File: src/rtl/snake_pkg.sv
// Shared snake-game constants: heading encodings, PS/2 set-2 scan codes for
// the arrow keys and WASD, and the state encodings of the keyboard front end.
// The snake update logic imports the same direction and scan-code constants.
package snake_pkg;

    // Heading encodings. Opposite headings differ only in bit 1.
    localparam logic [1:0] DIR_UP    = 2'b00;
    localparam logic [1:0] DIR_RIGHT = 2'b01;
    localparam logic [1:0] DIR_DOWN  = 2'b10;
    localparam logic [1:0] DIR_LEFT  = 2'b11;

    // Prefix bytes
    localparam logic [7:0] SC_EXT = 8'hE0;
    localparam logic [7:0] SC_BRK = 8'hF0;

    // Arrow keys (only meaningful after an E0 prefix)
    localparam logic [7:0] SC_ARR_UP    = 8'h75;
    localparam logic [7:0] SC_ARR_RIGHT = 8'h74;
    localparam logic [7:0] SC_ARR_DOWN  = 8'h72;
    localparam logic [7:0] SC_ARR_LEFT  = 8'h6B;

    // WASD (plain codes)
    localparam logic [7:0] SC_W = 8'h1D;
    localparam logic [7:0] SC_D = 8'h23;
    localparam logic [7:0] SC_S = 8'h1B;
    localparam logic [7:0] SC_A = 8'h1C;

    typedef enum logic [1:0] {RX_IDLE, RX_DATA, RX_PARITY, RX_STOP} rx_state_t;
    typedef enum logic [1:0] {PF_NORM, PF_EXT, PF_BRK, PF_EXT_BRK} pfx_state_t;

    // Heading the snake would reverse into.
    function automatic logic [1:0] dir_opposite(input logic [1:0] d);
        return d ^ 2'b10;
    endfunction

endpackage

File: src/rtl/ps2_frame_rx.sv
// PS/2 frame receiver: synchronizes the raw keyboard lines, glitch-filters
// the keyboard clock, deframes start/8 data/odd parity/stop and aborts a
// stalled frame after TIMEOUT_CYCLES.
//   clk, rst           system clock, async active-high reset
//   ps2_clk, ps2_data  raw asynchronous keyboard lines
//   scan_code          data byte of the last good frame
//   scan_valid         1-cycle pulse when scan_code is loaded
//   frame_err          1-cycle pulse on start/parity/stop error or timeout
module ps2_frame_rx
    import snake_pkg::*;
#(
    parameter int FILTER_LEN     = 8,
    parameter int TIMEOUT_CYCLES = 100000
) (
    input  logic       clk,
    input  logic       rst,
    input  logic       ps2_clk,
    input  logic       ps2_data,
    output logic [7:0] scan_code,
    output logic       scan_valid,
    output logic       frame_err
);

    localparam int FW = $clog2(FILTER_LEN + 1);
    localparam int TW = $clog2(TIMEOUT_CYCLES + 1);

    logic [1:0]    clk_sync, dat_sync;
    logic          filt;
    logic [FW-1:0] fcnt;
    logic          sample;
    logic          bit_in;

    rx_state_t     state, state_n;
    logic [2:0]    bcnt, bcnt_n;
    logic [7:0]    shreg, shreg_n;
    logic          par, par_n;
    logic [TW-1:0] tmo, tmo_n;
    logic [7:0]    code_n;
    logic          valid_n, err_n;

    assign bit_in = dat_sync[1];

    // Synchronizers and clock filter. The filtered clock follows the
    // synchronized one only after FILTER_LEN consecutive differing samples;
    // sample fires in the same cycle the filtered clock falls.
    always_ff @(posedge clk or posedge rst) begin
        if (rst) begin
            clk_sync <= 2'b11;
            dat_sync <= 2'b11;
            filt     <= 1'b1;
            fcnt     <= '0;
            sample   <= 1'b0;
        end else begin
            clk_sync <= {clk_sync[0], ps2_clk};
            dat_sync <= {dat_sync[0], ps2_data};
            sample   <= 1'b0;
            if (clk_sync[1] == filt) begin
                fcnt <= '0;
            end else if (fcnt == FW'(FILTER_LEN - 1)) begin
                filt   <= clk_sync[1];
                fcnt   <= '0;
                sample <= ~clk_sync[1];
            end else begin
                fcnt <= fcnt + 1'b1;
            end
        end
    end

    always_ff @(posedge clk or posedge rst) begin
        if (rst) begin
            state      <= RX_IDLE;
            bcnt       <= '0;
            shreg      <= '0;
            par        <= 1'b0;
            tmo        <= '0;
            scan_code  <= 8'h00;
            scan_valid <= 1'b0;
            frame_err  <= 1'b0;
        end else begin
            state      <= state_n;
            bcnt       <= bcnt_n;
            shreg      <= shreg_n;
            par        <= par_n;
            tmo        <= tmo_n;
            scan_code  <= code_n;
            scan_valid <= valid_n;
            frame_err  <= err_n;
        end
    end

    always_comb begin
        state_n = state;
        bcnt_n  = bcnt;
        shreg_n = shreg;
        par_n   = par;
        code_n  = scan_code;
        valid_n = 1'b0;
        err_n   = 1'b0;
        tmo_n   = (state == RX_IDLE) ? '0 : tmo + 1'b1;

        if (sample) begin
            tmo_n = '0;
            case (state)
                RX_IDLE: begin
                    // A high "start" bit is line noise, not an error.
                    if (!bit_in) begin
                        state_n = RX_DATA;
                        bcnt_n  = '0;
                    end
                end
                RX_DATA: begin
                    shreg_n = {bit_in, shreg[7:1]};
                    bcnt_n  = bcnt + 1'b1;
                    if (bcnt == 3'd7) state_n = RX_PARITY;
                end
                RX_PARITY: begin
                    par_n   = bit_in;
                    state_n = RX_STOP;
                end
                RX_STOP: begin
                    if (bit_in && (^{shreg, par})) begin
                        code_n  = shreg;
                        valid_n = 1'b1;
                    end else begin
                        err_n = 1'b1;
                    end
                    state_n = RX_IDLE;
                end
                default: state_n = RX_IDLE;
            endcase
        end else if (state != RX_IDLE && tmo == TW'(TIMEOUT_CYCLES - 1)) begin
            state_n = RX_IDLE;
            tmo_n   = '0;
            err_n   = 1'b1;
        end
    end

endmodule

File: src/rtl/ps2_direction_decoder.sv
// Keyboard-to-heading front end for the snake game. Receives PS/2 frames,
// tracks E0/F0 prefixes, maps arrow/WASD make codes to a heading and
// refuses 180-degree reversals.
//   clk, rst           system clock, async active-high reset
//   ps2_clk, ps2_data  raw asynchronous keyboard lines
//   scan_code          last good byte received
//   scan_valid         1-cycle pulse per good byte
//   frame_err          1-cycle pulse per bad or timed-out frame
//   dir                heading: 00 up, 01 right, 10 down, 11 left
//   dir_valid          1-cycle pulse when dir changes
module ps2_direction_decoder
    import snake_pkg::*;
#(
    parameter int FILTER_LEN     = 8,
    parameter int TIMEOUT_CYCLES = 100000
) (
    input  logic       clk,
    input  logic       rst,
    input  logic       ps2_clk,
    input  logic       ps2_data,
    output logic [7:0] scan_code,
    output logic       scan_valid,
    output logic       frame_err,
    output logic [1:0] dir,
    output logic       dir_valid
);

    pfx_state_t pstate, pstate_n;
    logic       req_ok;
    logic [1:0] req_dir;
    logic       accept;

    ps2_frame_rx #(
        .FILTER_LEN     (FILTER_LEN),
        .TIMEOUT_CYCLES (TIMEOUT_CYCLES)
    ) u_rx (
        .clk        (clk),
        .rst        (rst),
        .ps2_clk    (ps2_clk),
        .ps2_data   (ps2_data),
        .scan_code  (scan_code),
        .scan_valid (scan_valid),
        .frame_err  (frame_err)
    );

    always_ff @(posedge clk or posedge rst) begin
        if (rst) pstate <= PF_NORM;
        else     pstate <= pstate_n;
    end

    // Prefix tracking and make-code mapping. Only scan_valid advances the
    // decoder, so an errored frame leaves a pending E0/F0 in place.
    always_comb begin
        pstate_n = pstate;
        req_ok   = 1'b0;
        req_dir  = dir;
        if (scan_valid) begin
            case (pstate)
                PF_NORM: begin
                    if (scan_code == SC_EXT)      pstate_n = PF_EXT;
                    else if (scan_code == SC_BRK) pstate_n = PF_BRK;
                    else begin
                        pstate_n = PF_NORM;
                        req_ok   = 1'b1;
                        case (scan_code)
                            SC_W:    req_dir = DIR_UP;
                            SC_D:    req_dir = DIR_RIGHT;
                            SC_S:    req_dir = DIR_DOWN;
                            SC_A:    req_dir = DIR_LEFT;
                            default: req_ok  = 1'b0;
                        endcase
                    end
                end
                PF_EXT: begin
                    if (scan_code == SC_BRK) pstate_n = PF_EXT_BRK;
                    else begin
                        pstate_n = PF_NORM;
                        req_ok   = 1'b1;
                        case (scan_code)
                            SC_ARR_UP:    req_dir = DIR_UP;
                            SC_ARR_RIGHT: req_dir = DIR_RIGHT;
                            SC_ARR_DOWN:  req_dir = DIR_DOWN;
                            SC_ARR_LEFT:  req_dir = DIR_LEFT;
                            default:      req_ok  = 1'b0;
                        endcase
                    end
                end
                // Byte after F0 is a key release; swallow it.
                default: pstate_n = PF_NORM;
            endcase
        end
    end

    assign accept = req_ok && (req_dir != dir) && (req_dir != dir_opposite(dir));

    always_ff @(posedge clk or posedge rst) begin
        if (rst) begin
            dir       <= DIR_RIGHT;
            dir_valid <= 1'b0;
        end else begin
            dir_valid <= accept;
            if (accept) dir <= req_dir;
        end
    end

endmodule

File: config.mk
export PLATFORM = asap7
export DESIGN_NAME = ps2_direction_decoder
export DESIGN_NICKNAME = d
export VERILOG_FILES = /design/src/rtl/snake_pkg.sv /design/src/rtl/ps2_frame_rx.sv /design/src/rtl/ps2_direction_decoder.sv
export SDC_FILE = /design/constraint.sdc
export NUM_CORES = 1
export LEC_CHECK = 0
export BUFFER_PORTS_ARGS = -buffer_cell BUFx2_ASAP7_75t_R
export CAP_MARGIN = 20
export CELL_PAD_IN_SITES_DETAIL_PLACEMENT = 0
export CELL_PAD_IN_SITES_GLOBAL_PLACEMENT = 2
export CORE_MARGIN = 1.5
export CORE_UTILIZATION = 42
export CORNER = TC
export DETAILED_ROUTE_END_ITERATION = 8
export GPL_TIMING_DRIVEN = 0
export PLACE_DENSITY_LB_ADDON = 0.1
export SLEW_MARGIN = 20
export SYNTH_ARGS = -nofsm -noshare
export SYNTH_HDL_FRONTEND = slang
export SYNTH_HIERARCHICAL = 1
export SYNTH_MINIMUM_KEEP_SIZE = 0
export SYNTH_SLANG_ARGS = --single-unit
File: constraint.sdc
# times in ps, capacitances in fF
create_clock -name clk -period 355 [get_ports clk]
set_input_delay 17.75 -clock clk [delete_from_list [all_inputs] [get_ports clk]]
set_output_delay 17.75 -clock clk [all_outputs]
set_load 2 [all_outputs]
==> results of run 1 <==
[cells in the mapped netlist, drive strengths merged (2+ instances only)]
library cell | instances | share of area (%)
DFFASRHQN | 56 | 49
INV | 43 | 4.4
AND3 | 26 | 5.3
NAND2 | 20 | 4.1
AND4 | 17 | 4.1
AOI21 | 17 | 4.6
AND2 | 15 | 3.2
OA21 | 14 | 3.3
OR3 | 12 | 2.4
XNOR2 | 8 | 3.0
AO21 | 7 | 1.4
NOR2 | 7 | 1.4
OAI21 | 7 | 1.9
BUF | 6 | 1.1
XOR2 | 6 | 2.2
OR2 | 5 | 1.0
OR4 | 5 | 1.2
AND5 | 3 | 0.81
OA211 | 3 | 0.81
OR5 | 3 | 0.81
AO22 | 2 | 0.61
TIEHI | 2 | 0.20
[layout by cell type, fill, tap and decap left out, types with 2 or more instances in the layout]
cell type,instances
INVx1,41
AND2x2,14
INVx3,2
XOR2x2,6
AND4x1,16
AO21x1,7
OR2x2,5
NOR2x1,7
OAI21x1,7
OR3x1,12
XNOR2x2,7
OA21x2,14
AND3x1,26
AO22x1,2
AND5x1,3
OR4x1,5
OR5x1,3
AOI21x1,17
BUFx2,37
OA211x2,3
NAND2x1,20
DFFASRHQNx1,56
TIEHIx1,56
BUFx3,6
[how the worst max path moves through the flow]
stage | slack, ps | endpoint | from | cells after the start
after CTS | 1 | u_rx/tmo[16] | u_rx/tmo[2] | 7
final | 15 | u_rx/tmo[16] | u_rx/tmo[2] | 7
after global routing | 4 | u_rx/tmo[16] | u_rx/tmo[2] | 7
after floorplan | 13 | u_rx/tmo[16] | u_rx/tmo[0] | 7
after global placement | -2 | u_rx/tmo[16] | u_rx/tmo[0] | 7
after detailed placement | -0.9 | u_rx/tmo[16] | u_rx/tmo[0] | 7
[worst min-delay path, cell delays in order]
cell and delay (ps):
BUFx2 15, BUFx2 17, BUFx2 17, BUFx2 19
INVx1 22
[layout make-up]
class	instances	area share (%)
Sequential cell	56	41.39
Timing Repair Buffer	34	5.799
Inverter	43	3.752
Multi-Input combinational cell	184	37.75
Tap cell	74	4.207
Clock inverter	2	0.3127
Buffer	6	0.9096
Tie cell	56	4.775
Clock buffer	6	1.109
[state kept, by name, indices dropped and copies added, names as in the netlist, 2 cells and up]
name,cells
u_rx/scan_code,8
u_rx/dat_sync,2
dir,2
u_rx/shreg,8
u_rx/state,2
u_rx/fcnt,4
pstate,2
u_rx/bcnt,3
u_rx/clk_sync,2
u_rx/tmo,17
[through the flow]
| stage | cells | utilization [%] | worst slack, ps | instance area, um2 |
|---|---|---|---|---|
| after floorplan | 345 | - | 13.19 | 45.42 |
| after global placement | 435 | 48.32 | -1.875 | 48.74 |
| after detailed placement | 437 | 48.91 | -0.9239 | 49.34 |
| after CTS | 459 | 50.67 | 1.094 | 51.12 |
| after global routing | 461 | 50.85 | 3.601 | 51.29 |
| final | 461 | 50.85 | 15.06 | 51.29 |
[power groups by stage]
stage / clock (mW) / combinational [mW] / sequential, mW
after floorplan: 0 / 0.0243 / 0.125
after global placement: 0 / 0.0267 / 0.126
after detailed placement: 0 / 0.0290 / 0.126
after CTS: 0.0918 / 0.0316 / 0.121
after global routing: 0.0961 / 0.0337 / 0.122
final: 0.0882 / 0.0316 / 0.121
[layer usage]
metal	up-vias	routed length, um	track usage (%)
M4	11	31	1.351
M1	1123	-	-
M7	-	0	0
M3	76	362	10.70
M2	1636	294	11.47
M6	0	0	0
M5	0	11	1.319
[timing repair]
item,4_1_cts,5_1_grt
setup buffers,2,2
hold buffers,12,0
pin swaps,0,2
endpoints found under the setup margin,1,1
endpoints found under the hold margin,58,0
[kinds of logic (layout without fill, tap and decap cells)]
| group | after synthesis | count (layout) | share of synthesized area [%] |
|---|---|---|---|
| XOR/XNOR | 14 | 14 | 5.249 |
| AND/OR/NAND/NOR | 115 | 115 | 25.03 |
| flip-flops | 56 | 56 | 49.31 |
| buffers and inverters | 49 | 91 | 5.520 |
| AO/OA/AOI/OAI | 55 | 55 | 14.70 |
| other | 2 | 56 | 0.2032 |
==> reports/metrics.yaml, run 1 <==
worst_setup_path:
  cp.required_ps: 405
  cpMaxStageDelayCell: "DFFASRHQNx1"
  r2r_slack_ps: 15
  cpPeakStageDelay_ps: 74
  r2r_end: "u_rx/tmo[16]"
  end_kind: "register"
  crit_fanout: 8
  worst-path-buf-inv: 1
  cp-start-kind: "register"
  critical_path_class: "reg2reg"
  r2r_cells: 7
  cp_cell_sequence: "OR4x1 -> BUFx3 -> OR5x1 -> OR4x1 -> OR3x1 -> XNOR2x1 -> AND2x4"
  crit_family: "simple AND/OR/NAND/NOR gates"
  crit_path_frequent_cell: "OR4x1"
  r2r_start: "u_rx/tmo[2]"
  cp.arrival_ps: 390
clocking:
  clock_latency_ps: 61
  clock_sinks: 56
  cts.repair.resized: 0
  clk_pin_slew_worst_paths_ps: 49
  htreeDepth: 2
  cts_buffer_depth: 2
  root_buffer: "BUFx2"
  numCtsBuffers: 5
  cts_tree: "done"
final_layout:
  final_nets: 390
  fillers: 569
  drive_gt1_share_pct: 26.36
  multi_input_area_um2: 19.36
  seq_area_um2: 21.23
  antenna_cells: 0
  syn2layout_area_growth_pct: 19.13
logic_synthesis:
  synth_flop_cell: "DFFASRHQNx1"
  syn-cell-area_um2: 43.06
  ys_async_sr_fraction_pct: 100.0
  ys_ff_latch: 56
  netlist_instances: 291
  synth.avg_cell_area_um2: 0.1480
  synth_seq_area_share_pct: 49.31
  yosysUniqueCellTypes: 34
  yosys_warnings: 33
drt:
  drt-total-wl_um: 700
  drtAntennaViolNets: 0
  drc: 0
  routedWlPerCell_um: 1.518
  routed_via_density: 6.174
  drtPass1Iterations: 2
  num_vias: 2846
  first_iter_violations: 60
power_and_ir_drop:
  leakagePower_nw: 38.49
  total_power_mw: 0.2409
  p_sw_mw: 0.08296
  vdd_drop_max_v: 0.001579
  powerDensity_mw_per_mm2: 4697
  clock_power_share_pct: 36.6
  swShare_pct: 34.43
  power_frac_seq_pct: 50.3
  pwr-share-comb_pct: 13.1
  p_int_mw: 0.1579
die:
  fp.dieArea_um2: 172.2
  initial_core_util_pct: 42.68
  die_y_um: 13.12
  die_w_um: 13.12
  row_count: 37
  core_region_area_um2: 100.9
  io_pins: 17
global_route:
  grt_first_pass_wirelength_mm: 1.208
  grt_max_degree: 26
  grt_usage_pct: 5.124
  grt_pass1_vias: 2694
  grt_overflow: 0
sta:
  post-route-min-period_ps: 339.9
  max_freq_ghz: 2.942
  whs_ps: 9.334
  grt_setup_unrepaired: "false"
  period_share_pct: 95.76
  relSlewSlack_pct: 70.14
  hold_viol_final: 0
  final-setup-viol-count: 0
  slew_violations: 0
  fin_skew_ps: 7.092
  tns_ps: 0
  worstMarginPinSlew_ps: 95.55
placed_design:
  dp_hpwl_um: 536.8
  globalplace.congestion: 0.4908
  portBuffers: 16
outcome:
  status: "finished, final reports clean"
worst_hold_path:
  hold_class: "in2async"
job:
  cap_violations: 0
(Power assumes the default switching activity.)
==> run 2, diff against run 1 <==
Settings changed: REMOVE_ABC_BUFFERS set to 1.
==> reports/metrics.yaml, run 2 (synthesized netlist as in run 1, its figures left out) <==
drt:
  routed_via_density: 6.196
  drt-total-wl_um: 687
  num_vias: 2813
  routedWlPerCell_um: 1.513
  drtPass1Iterations: 4
  first_iter_violations: 69
  drc: 0
  drtAntennaViolNets: 0
sta:
  relSlewSlack_pct: 66.96
  fin_skew_ps: 6.715
  final-setup-viol-count: 0
  setup_ws_ps: 10.88
  post-route-min-period_ps: 344.1
  max_freq_ghz: 2.906
  slew_violations: 0
  period_share_pct: 96.93
  hold_viol_final: 0
  grt_setup_unrepaired: "false"
  worstMarginPinSlew_ps: 105.7
die:
  row_count: 37
  core_region_area_um2: 100.9
  io_pins: 17
  fp.dieArea_um2: 172.2
  die_y_um: 13.12
  die_w_um: 13.12
  initial_core_util_pct: 42.68
worst_setup_path:
  end_kind: "register"
  r2r_cells: 6
  cp.required_ps: 405
  r2r_start: "u_rx/tmo[2]"
  crit_fanout: 8
  r2r_end: "u_rx/tmo[16]"
  cp.arrival_ps: 394
  cp-start-kind: "register"
  critical_path_class: "reg2reg"
  r2r_slack_ps: 11
clocking:
  cts_tree: "done"
  clk_pin_slew_worst_paths_ps: 50
  cts_buffer_depth: 2
  numCtsBuffers: 5
  clock_latency_ps: 60
  root_buffer: "BUFx2"
  clock_sinks: 56
  htreeDepth: 2
final_layout:
  drive_gt1_share_pct: 25.26
  largest_reg_flops: 17
  antenna_cells: 0
  biggestRegsByFlops: "u_rx/tmo (17), u_rx/scan_code (8), u_rx/shreg (8)"
  mostFrequentLayoutCells: "DFFASRHQNx1, TIEHIx1, INVx1"
  regMostFlops: "u_rx/tmo"
  final_nets: 383
  finalCoreUtilization_pct: 50.37
  post-route-cell-area_um2: 50.81
  syn2layout_area_growth_pct: 18.01
placed_design:
  dpl_cell_area_um2: 48.70
  globalplace.congestion: 0.4998
  pre_cts_slack_ps: -5.657
  dp_hpwl_um: 521.1
  portBuffers: 16
power_and_ir_drop:
  vdd_drop_max_v: 0.002192
  powerDensity_mw_per_mm2: 5034
  leakagePower_nw: 37.64
global_route:
  grt_overflow: 0
  grt_pass1_vias: 2521
  grt_first_pass_wirelength_mm: 1.162
  grt_usage_pct: 4.892
  grt_max_degree: 21
outcome:
  status: "finished, final reports clean"
worst_hold_path:
  hold_class: "in2async"
job:
  cap_violations: 0
[run 2: worst max-delay path by stage]
stage                           start      endpoint  slack, ps  cells past startpoint
after CTS                 u_rx/tmo[2]  u_rx/tmo[16]          3                      6
final                     u_rx/tmo[2]  u_rx/tmo[16]         11                      6
after global routing      u_rx/tmo[2]  u_rx/tmo[16]          2                      6
after detailed placement  u_rx/tmo[0]  u_rx/tmo[16]         -6                      6
after floorplan           u_rx/tmo[0]  u_rx/tmo[16]         13                      6
after global placement    u_rx/tmo[0]  u_rx/tmo[16]         -6                      6
[run 2: stage by stage]
step | hold slack [ps] | power, mW | setup TNS, ps | cells
2_1_floorplan | 7.374 | 0.1490 | 0 | 339
3_3_place_gp | 23.34 | 0.1522 | -5.770 | 429
3_5_place_dp | 23.36 | 0.1540 | -5.657 | 431
4_1_cts | 0.9096 | 0.2579 | 0 | 451
5_1_grt | 3.274 | 0.2661 | 0 | 454
6_report | 3.747 | 0.2558 | 0 | 454
[run 2: cell type report]
cell class	count	area, um2
Inverter	43	1.925
Fill cell	559	50.07
Tie cell	56	2.449
Clock buffer	8	0.9477
Timing Repair Buffer	33	2.726
Tap cell	74	2.158
Sequential cell	56	21.23
Multi-Input combinational cell	184	19.38
[run 2: repair_timing]
item / CTS / global route
setup buffers: 2 / 2
hold buffers: 10 / 1
setup endpoints to repair: 1 / 1
hold endpoints to repair: 25 / 1
pin swaps: 0 / 1
resized for setup: 1 / 0
[run 2: power breakdown]
group	switching (mW)	total (mW)	internal, mW
Clock	0.0566	0.104	0.0475
Combinational	0.0158	0.0303	0.0145
Sequential	0.00784	0.121	0.114
Total	0.0802	0.256	0.176
[run 2: critical path: stages (launching register included)]
cell         delay (ps)
DFFASRHQNx1          75
OR4x2                63
OR5x1                63
OR4x1                54
OR3x1                41
XNOR2x1              16
AND2x4               20
[run 2: layer usage]
layer | global-route usage, % | vias to the layer above | routed length [um]
M1 | - | 1109 | -
M2 | 12.29 | 1609 | 310
M3 | 9.281 | 85 | 330
M4 | 1.238 | 10 | 36
M5 | 1.087 | 0 | 11
M6 | 0 | 0 | 0
M7 | 0 | - | 0
